### config.mk
export PLATFORM = asap7
export DESIGN_NAME = wb_stage
export DESIGN_NICKNAME = d
export VERILOG_FILES = /design/src/rtl/wb_stage.sv
export SDC_FILE = /design/constraint.sdc
export NUM_CORES = 1
export LEC_CHECK = 0
export BUFFER_PORTS_ARGS = -buffer_cell BUFx4_ASAP7_75t_R
export CAP_MARGIN = 5
export CORE_ASPECT_RATIO = 1.75
export CORE_MARGIN = 2.5
export CORE_UTILIZATION = 40
export CORNER = BC
export CTS_CLUSTER_SIZE = 24
export DETAILED_ROUTE_END_ITERATION = 16
export GPL_TIMING_DRIVEN = 0
export PLACE_DENSITY = 0.67
export SLEW_MARGIN = 20
export SYNTH_ARGS = -nofsm -noshare
export SYNTH_HDL_FRONTEND = slang
export SYNTH_SLANG_ARGS = --single-unit
### constraint.sdc
# times in ps, capacitances in fF
create_clock -name clk -period 266 [get_ports clk]
set_clock_uncertainty 20 [all_clocks]
set_input_delay 79.8 -clock clk [delete_from_list [all_inputs] [get_ports clk]]
set_output_delay 79.8 -clock clk [all_outputs]
set_load 1 [all_outputs]
### src/rtl/wb_stage.sv
// Write-back stage: registers ALU/link results and runs the req/ack
// data-memory read for loads before pulsing the register-file write.
module wb_stage #(
    parameter logic [15:0] TIMEOUT_CYCLES = 16'd255
) (
    input  logic        clk,
    input  logic        rst_n,
    input  logic        in_valid,
    output logic        in_ready,
    input  logic [5:0]  in_op,
    input  logic [5:0]  in_func,
    input  logic [4:0]  in_write_reg,
    input  logic [31:0] in_alu_result,
    input  logic [31:0] in_npc,
    output logic        mem_req,
    output logic [31:0] mem_addr,
    input  logic        mem_ack,
    input  logic [31:0] mem_rdata,
    output logic        reg_write,
    output logic [4:0]  write_reg,
    output logic [31:0] write_data,
    output logic        err
);

    localparam logic [0:0] IDLE     = 1'b0;
    localparam logic [0:0] MEM_WAIT = 1'b1;

    logic [0:0]  state;
    logic [15:0] cnt;
    logic        ld_byte;
    logic [1:0]  ld_off;
    logic [4:0]  ld_dst;

    logic        accept;
    logic        is_alu;
    logic        is_jal;
    logic        is_lw;
    logic        is_lb;
    logic        timeout_hit;
    logic [7:0]  sel_byte;
    logic [31:0] ld_value;

    assign in_ready = (state == IDLE);
    assign accept   = in_valid && in_ready;

    always_comb begin
        is_alu = 1'b0;
        is_jal = 1'b0;
        is_lw  = 1'b0;
        is_lb  = 1'b0;
        unique case (in_op)
            6'b000000: is_alu = (in_func != 6'b001000);
            6'b001000,
            6'b001001,
            6'b001100,
            6'b001101,
            6'b001110,
            6'b001111: is_alu = 1'b1;
            6'b000011: is_jal = 1'b1;
            6'b100011: is_lw  = 1'b1;
            6'b100000: is_lb  = 1'b1;
            default: ;
        endcase
    end

    // Little-endian byte lane picked by the latched address offset
    assign sel_byte = mem_rdata[{ld_off, 3'b000} +: 8];
    assign ld_value = ld_byte ? {{24{sel_byte[7]}}, sel_byte} : mem_rdata;

    assign timeout_hit = (TIMEOUT_CYCLES != 16'd0)
                      && ((cnt + 16'd1) == TIMEOUT_CYCLES);

    always_ff @(posedge clk or negedge rst_n) begin
        if (!rst_n) begin
            state      <= IDLE;
            cnt        <= 16'd0;
            ld_byte    <= 1'b0;
            ld_off     <= 2'b00;
            ld_dst     <= 5'd0;
            mem_req    <= 1'b0;
            mem_addr   <= 32'd0;
            reg_write  <= 1'b0;
            write_reg  <= 5'd0;
            write_data <= 32'd0;
            err        <= 1'b0;
        end else begin
            reg_write <= 1'b0;
            err       <= 1'b0;
            case (state)
                IDLE: begin
                    cnt <= 16'd0;
                    if (accept) begin
                        if ((is_alu || is_jal) && in_write_reg != 5'd0) begin
                            reg_write  <= 1'b1;
                            write_reg  <= in_write_reg;
                            write_data <= is_jal ? in_npc : in_alu_result;
                        end else if (is_lw || is_lb) begin
                            state    <= MEM_WAIT;
                            mem_req  <= 1'b1;
                            mem_addr <= {in_alu_result[31:2], 2'b00};
                            ld_byte  <= is_lb;
                            ld_off   <= in_alu_result[1:0];
                            ld_dst   <= in_write_reg;
                        end
                    end
                end
                MEM_WAIT: begin
                    // Ack takes priority over a timeout landing in the same cycle
                    if (mem_ack) begin
                        state   <= IDLE;
                        mem_req <= 1'b0;
                        cnt     <= 16'd0;
                        if (ld_dst != 5'd0) begin
                            reg_write  <= 1'b1;
                            write_reg  <= ld_dst;
                            write_data <= ld_value;
                        end
                    end else if (timeout_hit) begin
                        state   <= IDLE;
                        mem_req <= 1'b0;
                        cnt     <= 16'd0;
                        err     <= 1'b1;
                    end else begin
                        cnt <= cnt + 16'd1;
                    end
                end
                default: state <= IDLE;
            endcase
        end
    end

endmodule

### asap7_excerpts/config.mk
# Excerpt of asap7/config.mk
# The design's config.mk overrides what is set with ?=.
export DONT_USE_CELLS          = *x1p*_ASAP7* *xp*_ASAP7*
export DONT_USE_CELLS          += SDF* ICG*
export PLACE_DENSITY ?= 0.60
export MIN_ROUTING_LAYER       ?= M2
export MIN_CLK_ROUTING_LAYER   ?= M4
export MAX_ROUTING_LAYER       ?= M7
### asap7_excerpts/tech.lef
# Excerpt of asap7/lef/asap7_tech_1x_201209.lef
LAYER M1
  TYPE ROUTING ;
  DIRECTION VERTICAL ;
  PITCH 0.036 ;
  WIDTH 0.018 ;
END M1
LAYER M2
  TYPE ROUTING ;
  DIRECTION HORIZONTAL ;
  WIDTH 0.018 ;
  PITCH 0.045 0.036 ;
END M2
LAYER M3
  TYPE ROUTING ;
  DIRECTION VERTICAL ;
  PITCH 0.036 ;
  WIDTH 0.018 ;
END M3
LAYER M4
  TYPE ROUTING ;
  DIRECTION HORIZONTAL ;
  PITCH 0.048 ;
  WIDTH 0.024 ;
END M4
LAYER M5
  TYPE ROUTING ;
  DIRECTION VERTICAL ;
  PITCH 0.048 ;
  WIDTH 0.024 ;
END M5
LAYER M6
  TYPE ROUTING ;
  DIRECTION HORIZONTAL ;
  PITCH 0.064 ;
  WIDTH 0.032 ;
END M6
LAYER M7
  TYPE ROUTING ;
  DIRECTION VERTICAL ;
  PITCH 0.064 ;
  WIDTH 0.032 ;
  TYPE ROUTING ;
  DIRECTION VERTICAL ;
END M7
# Excerpt of asap7/lef/asap7sc7p5t_28_R_1x_220121a.lef
SITE asap7sc7p5t
  CLASS CORE ;
  SIZE 0.054 BY 0.270 ;
END asap7sc7p5t
### asap7_excerpts/setRC.tcl
# Excerpt of asap7/setRC.tcl
# Resistance in kohm and capacitance in fF, per um of wire. Final timing uses extracted values instead.
set_layer_rc -layer M2 -resistance 4.62311E-02 -capacitance 1.84542E-01
set_layer_rc -layer M3 -resistance 3.63251E-02 -capacitance 1.53955E-01
set_layer_rc -layer M4 -resistance 2.03083E-02 -capacitance 1.89434E-01
set_layer_rc -layer M5 -resistance 1.93005E-02 -capacitance 1.71593E-01
set_layer_rc -layer M6 -resistance 1.18619E-02 -capacitance 1.76146E-01
set_layer_rc -layer M7 -resistance 1.25311E-02 -capacitance 1.47030E-01
set_wire_rc -signal -resistance 3.23151E-02 -capacitance 1.73323E-01
set_wire_rc -clock -resistance 5.13971E-02 -capacitance 1.44549E-01
### asap7_excerpts/cells.lib
/* An excerpt, not the whole library; the values are those that the flow read. Cells: for some kinds
   of gate, the type with the most instances after synthesis of run 1. Some cells of the worst setup
   path after synthesis of run 1 are included. Delay tables are given for some arcs of that path,
   cut to the rows and columns near its slews and loads. Where several tables fit an arc's edges,
   the slowest sets its delay; tables that set no delay on this path are left out. The other tables
   are samples, cut to their first index points. Units and nominal conditions, the same in each
   file, are given once. Everything else is left out. */
/* asap7/lib/NLDM/asap7sc7p5t_AO_RVT_FF_nldm_211120.lib.gz */
library (asap7sc7p5t_AO_RVT_FF_nldm_211120) {
  delay_model : table_lookup;
  capacitive_load_unit (1,ff);
  leakage_power_unit : "1pW";
  time_unit : "1ps";
  voltage_unit : "1V";
  nom_temperature : 0;
  nom_voltage : 0.77;
  operating_conditions (PVT_0P77V_0C) {
    process : 1;
    temperature : 0;
    voltage : 0.77;
  }
  lu_table_template (delay_template_7x7_x1) {
    variable_1 : input_net_transition;
    variable_2 : total_output_net_capacitance;
  }
  cell (AO21x1_ASAP7_75t_R) {
    area : 0.08748;
    leakage_power () {
      value : 82.0151;
    }
    pin (Y) {
      direction : output;
      function : "(A1 * A2) + (B)";
      max_capacitance : 46.08;
      timing () {
        related_pin : "A2";
        timing_sense : positive_unate;
        timing_type : combinational;
        cell_fall (delay_template_7x7_x1) {
          index_1 ("5, 10, 20");
          index_2 ("0.72, 1.44");
          values ( \
            "13.5205, 15.6911", \
            "14.8948, 17.0571", \
            "17.4909, 19.6835" \
          );
        }
      }
    }
    pin (A1) {
      direction : input;
      capacitance : 0.620008;
      rise_capacitance : 0.620008;
      fall_capacitance : 0.611597;
    }
    pin (A2) {
      direction : input;
      capacitance : 0.634173;
      rise_capacitance : 0.634173;
      fall_capacitance : 0.634001;
    }
    pin (B) {
      direction : input;
      capacitance : 0.634463;
      rise_capacitance : 0.626818;
      fall_capacitance : 0.634463;
    }
  }
  cell (AO22x1_ASAP7_75t_R) {
    area : 0.13122;
    pin (Y) {
      direction : output;
      function : "(A1 * A2) + (B1 * B2)";
      max_capacitance : 46.08;
      timing () {
        related_pin : "B1";
        timing_sense : positive_unate;
        timing_type : combinational;
        when : "(!A1 * A2 * B2)";
        cell_fall (delay_template_7x7_x1) {
          index_1 ("5, 10");
          index_2 ("0.72, 1.44");
          values ( \
            "17.9028, 20.2715", \
            "19.3033, 21.6672" \
          );
        }
      }
    }
    pin (A1) {
      direction : input;
      capacitance : 0.415121;
      rise_capacitance : 0.415121;
      fall_capacitance : 0.414887;
    }
    pin (A2) {
      direction : input;
      capacitance : 0.451093;
      rise_capacitance : 0.445555;
      fall_capacitance : 0.451093;
    }
    pin (B1) {
      direction : input;
      capacitance : 0.439486;
      rise_capacitance : 0.439486;
      fall_capacitance : 0.434294;
    }
    pin (B2) {
      direction : input;
      capacitance : 0.466129;
      rise_capacitance : 0.466129;
      fall_capacitance : 0.465552;
    }
  }
  cell (AOI211x1_ASAP7_75t_R) {
    area : 0.17496;
    pin (Y) {
      direction : output;
      function : "(!A1 * !B * !C) + (!A2 * !B * !C)";
      max_capacitance : 46.08;
      timing () {
        related_pin : "A1";
        timing_sense : negative_unate;
        timing_type : combinational;
        cell_rise (delay_template_7x7_x1) {
          index_1 ("20, 40");
          index_2 ("0.72, 1.44");
          values ( \
            "12.228, 15.1985", \
            "14.3028, 17.6668" \
          );
        }
      }
    }
    pin (A1) {
      direction : input;
      capacitance : 0.91577;
      rise_capacitance : 0.9071;
      fall_capacitance : 0.91577;
    }
    pin (A2) {
      direction : input;
      capacitance : 0.997;
      rise_capacitance : 0.981187;
      fall_capacitance : 0.997;
    }
    pin (B) {
      direction : input;
      capacitance : 0.975073;
      rise_capacitance : 0.958762;
      fall_capacitance : 0.975073;
    }
    pin (C) {
      direction : input;
      capacitance : 1.05968;
      rise_capacitance : 1.05968;
      fall_capacitance : 1.05803;
    }
  }
}
/* asap7/lib/NLDM/asap7sc7p5t_INVBUF_RVT_FF_nldm_220122.lib.gz */
library (asap7sc7p5t_INVBUF_RVT_FF_nldm_211120) {
  lu_table_template (delay_template_7x7_x1) {
    variable_1 : input_net_transition;
    variable_2 : total_output_net_capacitance;
  }
  cell (BUFx2_ASAP7_75t_R) {
    area : 0.0729;
    pin (Y) {
      direction : output;
      function : "A";
      max_capacitance : 92.16;
      timing () {
        related_pin : "A";
        timing_sense : positive_unate;
        timing_type : combinational;
        cell_fall (delay_template_7x7_x1) {
          index_1 ("5, 10, 20, 40, 80");
          index_2 ("5.76, 11.52");
          values ( \
            "19.421, 26.363", \
            "21.0313, 27.9712", \
            "24.1683, 31.066", \
            "29.1814, 36.1697", \
            "36.0939, 43.2757" \
          );
        }
      }
    }
    pin (A) {
      direction : input;
      capacitance : 0.577042;
      rise_capacitance : 0.577042;
      fall_capacitance : 0.576706;
    }
  }
  cell (INVx1_ASAP7_75t_R) {
    area : 0.04374;
    leakage_power () {
      value : 32.6162;
    }
    pin (Y) {
      direction : output;
      function : "!A";
      max_capacitance : 46.08;
    }
    pin (A) {
      direction : input;
      capacitance : 0.683716;
      rise_capacitance : 0.683678;
      fall_capacitance : 0.683716;
    }
  }
}
/* asap7/lib/NLDM/asap7sc7p5t_SIMPLE_RVT_FF_nldm_211120.lib.gz */
library (asap7sc7p5t_SIMPLE_RVT_FF_nldm_250407) {
  lu_table_template (delay_template_7x7) {
    variable_1 : input_net_transition;
    variable_2 : total_output_net_capacitance;
  }
  cell (OR2x2_ASAP7_75t_R) {
    area : 0.08748;
    pin (Y) {
      direction : output;
      function : "(A) + (B)";
      max_capacitance : 92.16;
      timing () {
        related_pin : "A";
        timing_sense : positive_unate;
        timing_type : combinational;
        cell_fall (delay_template_7x7) {
          index_1 ("5, 10, 20");
          index_2 ("1.44, 2.88, 5.76");
          values ( \
            "16.6202, 19.0773, 23.1727", \
            "17.8061, 20.2612, 24.362", \
            "20.041, 22.4971, 26.5933" \
          );
        }
      }
    }
    pin (A) {
      direction : input;
      capacitance : 0.574119;
      rise_capacitance : 0.561511;
      fall_capacitance : 0.574119;
    }
    pin (B) {
      direction : input;
      capacitance : 0.572042;
      rise_capacitance : 0.572042;
      fall_capacitance : 0.571471;
    }
  }
  cell (OR5x1_ASAP7_75t_R) {
    area : 0.11664;
    pin (Y) {
      direction : output;
      function : "(A) + (B) + (C) + (D) + (E)";
      max_capacitance : 46.08;
      timing () {
        related_pin : "E";
        timing_sense : positive_unate;
        timing_type : combinational;
        cell_fall (delay_template_7x7) {
          index_1 ("5, 10, 20");
          index_2 ("0.72, 1.44, 2.88");
          values ( \
            "31.5083, 34.6834, 39.835", \
            "32.3439, 35.5111, 40.6736", \
            "33.7983, 36.968, 42.1233" \
          );
        }
      }
    }
    pin (A) {
      direction : input;
      capacitance : 0.56734;
      rise_capacitance : 0.56734;
      fall_capacitance : 0.565436;
    }
    pin (B) {
      direction : input;
      capacitance : 0.522478;
      rise_capacitance : 0.511084;
      fall_capacitance : 0.522478;
    }
    pin (C) {
      direction : input;
      capacitance : 0.520474;
      rise_capacitance : 0.508527;
      fall_capacitance : 0.520474;
    }
    pin (D) {
      direction : input;
      capacitance : 0.52088;
      rise_capacitance : 0.508005;
      fall_capacitance : 0.52088;
    }
    pin (E) {
      direction : input;
      capacitance : 0.561649;
      rise_capacitance : 0.547954;
      fall_capacitance : 0.561649;
    }
  }
}
/* asap7/lib/NLDM/asap7sc7p5t_SEQ_RVT_FF_nldm_220123.lib */
library (asap7sc7p5t_SEQ_RVT_FF_nldm_220123) {
  power_lut_template (passive_power_template_7x1) {
    variable_1 : input_transition_time;
  }
  cell (DFFASRHQNx1_ASAP7_75t_R) {
    area : 0.37908;
    leakage_power () {
      value : 190.671;
    }
    pin (QN) {
      direction : output;
      function : "IQN";
      max_capacitance : 46.08;
    }
    pin (CLK) {
      direction : input;
      capacitance : 0.503152;
      rise_capacitance : 0.503152;
      fall_capacitance : 0.502958;
      internal_power () {
        when : "(!D * !RESETN * !SETN * !QN)";
        rise_power (passive_power_template_7x1) {
          index_1 ("5, 10, 20");
          values ( \
            "0.3345, 0.32966, 0.324972" \
          );
        }
      }
    }
    pin (D) {
      direction : input;
      capacitance : 0.623429;
      rise_capacitance : 0.623429;
      fall_capacitance : 0.620511;
    }
    pin (RESETN) {
      direction : input;
      capacitance : 0.802909;
      rise_capacitance : 0.802909;
      fall_capacitance : 0.800303;
    }
    pin (SETN) {
      direction : input;
      capacitance : 1.16446;
      rise_capacitance : 1.16211;
      fall_capacitance : 1.16446;
    }
    ff (IQN,IQNN) {
      clear : "!SETN";
      clocked_on : "CLK";
      next_state : "!D";
      preset : "!RESETN";
    }
  }
}
== The excerpt's cells in the synthesized netlist of run 1 ==
{| class="wikitable"
|+ Cells by type
! cell type !! number !! area of all instances (µm²)
|-
| INVx1 || 113 || 4.943
|-
| DFFASRHQNx1 || 95 || 36.013
|-
| AO21x1 || 95 || 8.311
|-
| BUFx2 || 40 || 2.916
|-
| AOI211x1 || 39 || 6.823
|-
| OR2x2 || 9 || 0.787
|-
| OR5x1 || 4 || 0.467
|-
| AO22x1 || 2 || 0.262
|-
| types not in the excerpt (30) || 268 || 27.221
|-
| total || 665 || 87.742
|}

== Slew, load and delay along the worst setup path after synthesis of run 1 ==
No wires, ideal clock.

* Path kind: in2reg
* Input arrival: 79.8 ps

{| class="wikitable"
|+ Arcs
! cell type !! arc !! edges !! slew at the input (ps) !! fanout !! output load (fF) !! cell delay (ps) !! arrival at the output (ps)
|-
| OR2x2 || A->Y || fall->fall || 0.0 || 1 || 0.56 || 13.9 || 93.7
|-
| OR5x1 || E->Y || fall->fall || 5.8 || 1 || 0.43 || 30.4 || 124.1
|-
| AO22x1 || B1->Y || fall->fall || 9.8 || 1 || 0.63 || 19.0 || 143.1
|-
| AO21x1 || A2->Y || fall->fall || 7.8 || 2 || 1.19 || 15.7 || 158.8
|-
| BUFx2 || A->Y || fall->fall || 9.4 || 10 || 8.14 || 23.7 || 182.5
|-
| BUFx2 || A->Y || fall->fall || 23.0 || 10 || 9.16 || 29.0 || 211.5
|-
| AOI211x1 || A1->Y || fall->rise || 25.7 || 1 || 0.63 || 12.4 || 223.9
|-
| AO21x1 || B->Y || rise->rise || 16.3 || 1 || 0.62 || 12.9 || 236.8
|}

* Data arrival time: 236.8 ps
* Data required time: 231.3 ps
* Setup slack: -5.5 ps

==> impl_metrics.csv, run 1 <==
group,metric,value,unit
cells_and_area,drive_above_1_share,38.3,%
cells_and_area,largest_reg_flops,32,
critical_path,crit_buf_inv,1,
sta,fin_crit_sh,99.9,%
global_routing,grt_usage,8.32,%
synth,synthCells,665,
critical_path,required,287,ps
cells_and_area,nets,1085,
global_routing,grt_pass1_wl,4040,microns
sta,fmax,3760,MHz
sta,rsz0062_at_grt,"yes",
clocking,path_clk_slew,23,ps
clocking,numClockSinks,95,
cells_and_area,layout_commonest_cell,"BUFx4",
critical_path,critical_path.max_fanout,7,
critical_path,arrival,286,ps
floorplanning,coreArea,213,sq um
synth,yosysWarnings,1,
sta,finalWorstSetupSlack,0.254,ps
drt,first_pass_iters,4,
synth,synth.distinct_cells,38,
sta,slew_viol_final,0,
cells_and_area,final_cell_area,119,sq um
drt,wl,2780,microns
place,placed_cell_area,115,sq um
floorplanning,die_area,398,sq um
clocking,clkLatencyLatePin,53,ps
clocking,cts_buffers,9,
drt,via_count,7102,
sta,setup_viol,0,
drt,drc_errors,0,
critical_path,critPathKind,"reg -> reg",
sta,tns,0,ps
critical_path,crit_slowest_cell,"DFFASRHQNx1",
cells_and_area,top_register,"write_data",
sta,fin_crit,266,ps
sta,relSlewSlack,65.9,%
clocking,cts-htree-levels,3,
critical_path,max_stage_delay,45,ps
critical_path,r2r_end,"cnt[4]$_DFF_PN0_",
critical_path,startpoint_type,"flop",
synth,ys_seq_elements,95,
place,preCtsSetupSlack,-39.5,ps
cells_and_area,antenna_cells,0,
critical_path,r2r_start,"cnt[0]$_DFF_PN0_",
worst_hold_path,hold_class,"in -> async",
place,gp_congestion,0.574,
cells_and_area,final_cell_count_no_fill,1115,
place,dp.cells,1089,
power_and_ir_drop,cellLeakagePower,60.0,nW
synth,yosysTopAreaCell,"DFFASRHQNx1",
sta,worst_pin_slew,109,ps
global_routing,first_global_vias,6755,
synth,ys_top_cells_by_area,"DFFASRHQNx1 41%, AO21x1 9.5%, AOI211x1 7.8%, NAND2x1 6.2%, INVx1 5.6%",
floorplanning,dieHeight,24.6,microns
power_and_ir_drop,powerDensity,13400,nW/um^2
critical_path,cp-end-kind,"flop",
floorplanning,num_rows,71,
critical_path,r2r_slack,0.3,ps
floorplanning,die_x,16.2,microns
synth,synthesis.area,87.7,sq um
floorplanning,io_pins,190,
global_routing,grt_start_max_net_pins,96,
drt,final_antenna_net_count,0,
critical_path,crit_top_cell,"OR5x1",
sta,finalHoldViolations,0,
critical_path,cp_cell_sequence,"BUFx6f > OR5x1 > OR5x1 > AO32x1 > AND3x2 > NAND2x2 > AND4x2",
cells_and_area,mostFrequentLayoutCells,"196 x BUFx4, 112 x INVx1, 95 x AO21x1, 95 x DFFASRHQNx1, 95 x TIEHIx1",
outcome,outcome,"finished, final reports clean",
critical_path,cp.depth,7,
drt,drt_iter0_markers,165,
critical_path,cp_top_family,"simple AND/OR/NAND/NOR gates",
place,numPortBuffers,187,
synth,avgSynthCellArea,0.132,sq um
clocking,tritoncts,"done",
global_routing,grt_remaining_overflow,0,
critical_path,reg2regPathDepth,7,
power_and_ir_drop,ir_drop,0.00555,V
floorplanning,start_util,41.1,%
drt,wl_per_cell,2.50,microns
clocking,clockRootBuffer,"BUFx4",
synth,seq_area_frac_synth,41.0,%
synth,synth_top_area_share,41.0,%
cells_and_area,reg_top3,"write_data: 32 flops, mem_addr: 30 flops, cnt: 16 flops",
cells_and_area,syn_to_final_growth,35.2,%
clocking,clockBufferDepth,2,
drt,viasPerCell,6.37,
place,hpwlAfterDp,2360,microns
flow_run,drv_cap,0,
## metrics by stage
step / power (W) / hold slack (ps) / utilization, %
floorplan: 0.000965 / 17.2 / -
global placement: 0.00128 / 19.3 / 54.0
detailed placement: 0.00128 / 19.5 / 54.0
CTS: 0.00160 / 17.0 / 55.3
global route: 0.00165 / 9.61 / 55.6
finish: 0.00159 / 11.7 / 55.6
## routing by layer
| metal | wire, microns | part of all wire, % | track usage [%] | vias to the layer above |
|---|---|---|---|---|
| M5 | 159 | 5.7 | 3.22 | 0 |
| M3 | 1430 | 51 | 17.8 | 427 |
| M7 | 0 | 0 | 0 | - |
| M2 | 788 | 28 | 13.6 | 3826 |
| M1 | - | - | - | 2729 |
| M4 | 406 | 15 | 6.02 | 120 |
| M6 | 0 | 0 | 0 | 0 |
## area by class of cell
cell class	instances	area [sq um]
Multi-Input combinational cell	408	43.1
Sequential cell	95	36.0
Tap cell	142	4.14
Buffer	47	3.69
Clock inverter	7	1.39
Clock buffer	9	0.919
Inverter	113	4.96
Timing Repair Buffer	197	20.2
Fill cell	1230	94.7
Tie cell	97	4.24
## report_power, final
part / switching [W] / internal [W] / total [W]
Clock: 0.000223 / 0.000106 / 0.000329
Combinational: 0.000263 / 0.000364 / 0.000628
Sequential: 0.0000663 / 0.000567 / 0.000634
Total: 0.000553 / 0.00104 / 0.00159
## how the worst max path moves through the flow
stage	start	endpoint	slack [ps]
floorplan	in_func[4]	write_data[28]$_DFFE_PN0P_	-1
global placement	in_op[0]	write_data[22]$_DFFE_PN0P_	-40
detailed placement	in_op[0]	write_data[21]$_DFFE_PN0P_	-40
CTS	cnt[4]$_DFF_PN0_	cnt[10]$_DFF_PN0_	2
global route	cnt[0]$_DFF_PN0_	cnt[4]$_DFF_PN0_	-2
finish	cnt[0]$_DFF_PN0_	cnt[4]$_DFF_PN0_	0.3
## what timing repair did
item                       in CTS  in global routing
pin swaps                       0                  2
resized for setup               0                  1
hold buffers                    0                  0
setup buffers                   5                  4
setup endpoints to repair       9                 26
## kinds of logic after synthesis
| kind of cell | Yosys count | synth area share, % |
|---|---|---|
| AO/OA/AOI/OAI | 227 | 29.8 |
| XOR/XNOR | 4 | 0.731 |
| buffers and inverters | 160 | 9.79 |
| flip-flops | 95 | 41.0 |
| other | 2 | 0.0997 |
| AND/OR/NAND/NOR | 177 | 18.5 |
## synth_stat cells (all sizes together)
master,count
AND5,3
AO32,1
NAND2,63
AO22,2
OR4,5
NOR3,2
OR3,6
OA211,26
INV,113
OR2,10
BUF,47
AO21,96
XNOR2,3
AO31,1
OAI21,5
AOI21,31
NOR2,13
AO221,7
XOR2,1
AND2,46
TIEHI,1
AOI22,3
DFFASRHQN,95
AND3,19
OA21,16
AOI211,39
OR5,4
AND4,6
TIELO,1
No activity file was read; power rests on OpenSTA's default activity.
==> run 2, diff against run 1 <==
Settings changed: GPL_TIMING_DRIVEN 0 to not set.
==> run 2 against run 1 <==
  * Combinational power increased by 0.6%
  * Via count increased by 1.2%
  * Sequential power hardly changed
  * Critical path type unchanged
  * Critical endpoint unchanged
==> impl_metrics.csv, run 2 (synthesis gave the netlist of run 1 again) <==
group,metric,value,unit
clocking,clkLatencyLatePin,52,ps
critical_path,cp-end-kind,"flop",
place,hpwlAfterDp,2340,microns
drt,drt_iter0_markers,160,
sta,holdWs,13.5,ps
power_and_ir_drop,powerDensity,13500,nW/um^2
drt,via_count,7184,
drt,viasPerCell,6.50,
critical_path,crit_top_cell,"OR5x1",
clocking,clockRootBuffer,"BUFx4",
worst_hold_path,hold_class,"in -> async",
cells_and_area,reg_top3,"write_data: 32 flops, mem_addr: 30 flops, cnt: 16 flops",
clocking,post_cts_resized,0,
floorplanning,dieHeight,24.6,microns
sta,fmax,3850,MHz
global_routing,grt_start_max_net_pins,36,
drt,m2_length,768,microns
critical_path,startpoint_type,"flop",
cells_and_area,nets,1076,
sta,relSlewSlack,74.6,%
place,preCtsSetupSlack,-17.5,ps
sta,finalHoldViolations,0,
critical_path,critical_path.max_fanout,7,
drt,final_antenna_net_count,0,
power_and_ir_drop,cellLeakagePower,60.8,nW
place,placed_cell_area,116,sq um
critical_path,cp_cell_sequence,"OR5x1 > OR5x1 > AO32x1 > AND3x2 > NAND2x2 > AND4x2",
floorplanning,io_pins,190,
cells_and_area,top_register,"write_data",
global_routing,grt_pass1_wl,4020,microns
drt,first_pass_iters,4,
sta,worst_pin_slew,81.3,ps
cells_and_area,mostFrequentLayoutCells,"196 x BUFx4, 113 x INVx1, 95 x AO21x1, 95 x DFFASRHQNx1, 95 x TIEHIx1",
sta,fin_crit,260,ps
power_and_ir_drop,ir_drop,0.00728,V
global_routing,grt_usage,8.18,%
cells_and_area,final_cell_area,119,sq um
sta,fin_crit_sh,97.8,%
global_routing,first_global_vias,6815,
drt,m3_length,1390,microns
clocking,cts-htree-levels,3,
floorplanning,start_util,41.1,%
critical_path,required,286,ps
critical_path,crit_buf_inv,0,
sta,tns,0,ps
sta,rsz0062_at_grt,"no",
cells_and_area,antenna_cells,0,
sta,slew_viol_final,0,
critical_path,arrival,281,ps
flow_run,drv_cap,0,
floorplanning,die_x,16.2,microns
cells_and_area,largest_reg_flops,32,
drt,wl_per_cell,2.45,microns
clocking,path_clk_slew,23,ps
clocking,tritoncts,"done",
critical_path,cp_top_family,"simple AND/OR/NAND/NOR gates",
cells_and_area,postLayoutCoreUtil,55.6,%
outcome,outcome,"finished, final reports clean",
sta,finalWorstSetupSlack,5.94,ps
clocking,clockBufferDepth,2,
global_routing,grt_remaining_overflow,0,
critical_path,max_stage_delay,49,ps
clocking,numClockSinks,95,
critical_path,critPathKind,"reg -> reg",
cells_and_area,layout_commonest_cell,"BUFx4",
drt,wl,2710,microns
floorplanning,die_area,398,sq um
drt,drc_errors,0,
clocking,cts_buffers,9,
place,numPortBuffers,187,
place,gp_congestion,0.566,
floorplanning,coreArea,213,sq um
cells_and_area,drive_above_1_share,37.7,%
drt,wl_m4,391,microns
critical_path,crit_slowest_cell,"DFFASRHQNx1",
sta,setup_viol,0,
cells_and_area,syn_to_final_growth,35.1,%
floorplanning,num_rows,71,
==> run 2: cell count changes in the layout (fill, tap and decap cells not counted), sizes merged <==
cell | before | now
INV | 117 | 118
CKINVDC | 3 | 1
BUF | 253 | 245
==> run 2: routing by layer <==
metal	track usage [%]	share of wire, %
M4	5.89	14
M5	3.50	6.2
M3	17.5	51
M2	13.0	28
M7	0	0
M6	0	0
==> run 2: final cells by class <==
| class | instances | area, sq um |
|---|---|---|
| clock buffers | 10 | 1.15 |
| multi-input cells | 408 | 43.1 |
| repair buffers | 235 | 24.2 |
| clock inverters | 6 | 0.816 |
| flip-flops and latches | 95 | 36.0 |
| tie cells | 97 | 4.24 |
| fillers | 1226 | 94.7 |
| well taps | 142 | 4.14 |
| inverters | 113 | 4.94 |
==> run 2: repair_timing <==
action,in CTS,in global routing
setup endpoints to repair,0,1
hold buffers,0,0
setup buffers,0,1
==> run 2: worst paths after layout <==
path	start	endpoint	slack (ps)	cells past startpoint
hold / removal	rst_n	write_data[18]$_DFFE_PN0P_	14	1
setup / recovery	cnt[1]$_DFF_PN0_	cnt[4]$_DFF_PN0_	6	6
hold reg to reg	mem_req$_DFFE_PN0P_	mem_req$_DFFE_PN0P_	19	1
setup reg to reg	cnt[1]$_DFF_PN0_	cnt[4]$_DFF_PN0_	6	6
min in group clk	mem_req$_DFFE_PN0P_	mem_req$_DFFE_PN0P_	19	1
max in group asynchronous	rst_n	ld_dst[3]$_DFFE_PN0P_	146	2
==> run 2: where the power goes <==
part           switching, W  total (W)  internal, W
sequential        0.0000691   0.000636     0.000567
clock              0.000210   0.000336     0.000125
combinational      0.000264   0.000632     0.000368
total              0.000544    0.00160      0.00106
==> run 2: per-stage QoR <==
| step | cells | total power [W] |
|---|---|---|
| finish | 1106 | 0.00160 |
| global placement | 1089 | 0.00129 |
| CTS | 1105 | 0.00162 |
| floorplan | 760 | 0.000965 |
| global route | 1106 | 0.00167 |
| detailed placement | 1089 | 0.00129 |
==> run 2: worst register-to-register path: cells and delay by family, from the launching register on <==
family | cells | stage delay, ps
and+or+nand+nor | 5 | 154
DFF | 1 | 49
AOI/OAI and AO/OA | 1 | 27
==> run 3, diff against run 2 <==
Settings changed: PLACE_DENSITY 0.67 to 0.72.
==> run 3 against run 2 <==
  * Die area is the same
  * Non-clock buffer count shrank 3
  * Hold slack got worse by 1.2 ps
  * Clock power increased by 2%
  * Largest power group unchanged
==> impl_metrics.csv, run 3 (synthesis gave the netlist of run 1 again) <==
group,metric,value,unit
clocking,ctsHoldBuffers,0,
drt,wl_m4,415,microns
sta,fin_crit_sh,97.1,%
power_and_ir_drop,design_power_total,0.00161,W
cells_and_area,mostFrequentLayoutCells,"196 x BUFx4, 113 x INVx1, 95 x AO21x1, 95 x DFFASRHQNx1, 95 x TIEHIx1",
critical_path,critical_path.max_fanout,5,
floorplanning,dieHeight,24.6,microns
clocking,clockRootBuffer,"BUFx4",
critical_path,cp_cell_sequence,"BUFx3 > OR4x2 > OR3x2 > OR4x1 > AOI22x1 > AO21x2 > AOI211x1",
clocking,clkLatencyLatePin,51,ps
floorplanning,coreArea,213,sq um
drt,via_count,7144,
place,gp_congestion,0.560,
clocking,numClockSinks,95,
critical_path,r2r_slack,8,ps
critical_path,crit_buf_inv,1,
drt,wl,2640,microns
drt,first_pass_iters,4,
global_routing,grt_pass1_wl,3920,microns
critical_path,reg2regPathDepth,7,
power_and_ir_drop,cellLeakagePower,60.7,nW
drt,wl_per_cell,2.40,microns
critical_path,max_stage_delay,49,ps
critical_path,cp-end-kind,"flop",
place,numPortBuffers,187,
clocking,cts_buffers,9,
sta,fin_crit,258,ps
floorplanning,die_area,398,sq um
critical_path,arrival,281,ps
place,dp.cells,1086,
critical_path,required,289,ps
sta,rsz0062_at_grt,"no",
sta,slew_viol_final,0,
critical_path,cp_top_family,"simple AND/OR/NAND/NOR gates",
drt,m3_length,1260,microns
critical_path,critPathKind,"reg -> reg",
global_routing,first_global_vias,6726,
cells_and_area,drive_above_1_share,37.6,%
critical_path,r2r_start,"cnt[4]$_DFF_PN0_",
drt,viasPerCell,6.48,
clocking,cts-htree-levels,3,
critical_path,crit_slowest_cell,"DFFASRHQNx1",
drt,drt_iter0_markers,193,
drt,drc_errors,0,
cells_and_area,final_cell_count_no_fill,1103,
floorplanning,start_util,41.1,%
clocking,path_clk_slew,22,ps
cells_and_area,layout_commonest_cell,"BUFx4",
critical_path,r2r_end,"cnt[7]$_DFF_PN0_",
cells_and_area,syn_to_final_growth,34.9,%
floorplanning,die_x,16.2,microns
floorplanning,num_rows,71,
worst_hold_path,hold_class,"in -> async",
global_routing,grt_remaining_overflow,0,
cells_and_area,postLayoutCoreUtil,55.5,%
place,hpwlAfterDp,2260,microns
cells_and_area,top_register,"write_data",
sta,relSlewSlack,74.4,%
sta,finalHoldViolations,0,
outcome,outcome,"finished, final reports clean",
critical_path,startpoint_type,"flop",
drt,m2_length,765,microns
flow_run,drv_cap,0,
sta,holdWs,12.3,ps
sta,worst_pin_slew,81.8,ps
cells_and_area,antenna_cells,0,
cells_and_area,largest_reg_flops,32,
clocking,clockBufferDepth,2,
sta,setup_viol,0,
cells_and_area,nets,1073,
clocking,tritoncts,"done",
power_and_ir_drop,powerDensity,13600,nW/um^2
sta,fmax,3870,MHz
global_routing,grt_usage,7.95,%
drt,final_antenna_net_count,0,
floorplanning,io_pins,190,
power_and_ir_drop,ir_drop,0.00668,V
cells_and_area,reg_top3,"write_data: 32 flops, mem_addr: 30 flops, cnt: 16 flops",
global_routing,grt_start_max_net_pins,40,
-- run 3: how the worst max path moves through the flow --
| stage | startpoint | endpoint | cells after the start |
|---|---|---|---|
| after floorplan | in_func[4] | write_data[28]$_DFFE_PN0P_ | 8 |
| after global placement | in_func[4] | write_data[20]$_DFFE_PN0P_ | 8 |
| after detailed placement | in_func[4] | write_data[15]$_DFFE_PN0P_ | 8 |
| after CTS | cnt[4]$_DFF_PN0_ | cnt[7]$_DFF_PN0_ | 7 |
| after global routing | cnt[4]$_DFF_PN0_ | cnt[10]$_DFF_PN0_ | 7 |
| final | cnt[4]$_DFF_PN0_ | cnt[7]$_DFF_PN0_ | 7 |
-- run 3: what timing repair did --
item | in CTS | in global routing
gates resized for setup | 0 | 1
setup buffers | 0 | 1
setup endpoints to repair | 0 | 3
-- run 3: through the flow --
step,TNS (ps),worst slack (ps),area (sq um)
finish,0,7.83,118
global route,0,1.45,118
CTS,0,4.37,118
detailed placement,-499,-16.7,116
global placement,-477,-15.5,116
floorplan,-27.9,-1.12,91.9
-- run 3: per-layer routing --
metal	share of wire (%)	vias to the layer above	GRT usage, %
M1	-	2705	-
M2	29	3817	13.8
M3	48	492	15.7
M4	16	126	5.50
M5	7.8	4	4.21
M6	0	0	0
M7	0	-	0
-- run 3: area by class of cell --
cell class / instances / area (sq um)
tie cells: 97 / 4.24
clock buffers: 11 / 1.39
fillers: 1178 / 94.9
multi-input cells: 408 / 43.1
repair buffers: 232 / 23.9
clock inverters: 5 / 0.656
flip-flops and latches: 95 / 36.0
inverters: 113 / 4.94
well taps: 142 / 4.14
-- run 3: power breakdown --
part           internal (W)  switching [W]  total, W
Combinational      0.000367       0.000261  0.000628
Sequential         0.000567      0.0000715  0.000639
Clock              0.000145       0.000199  0.000344
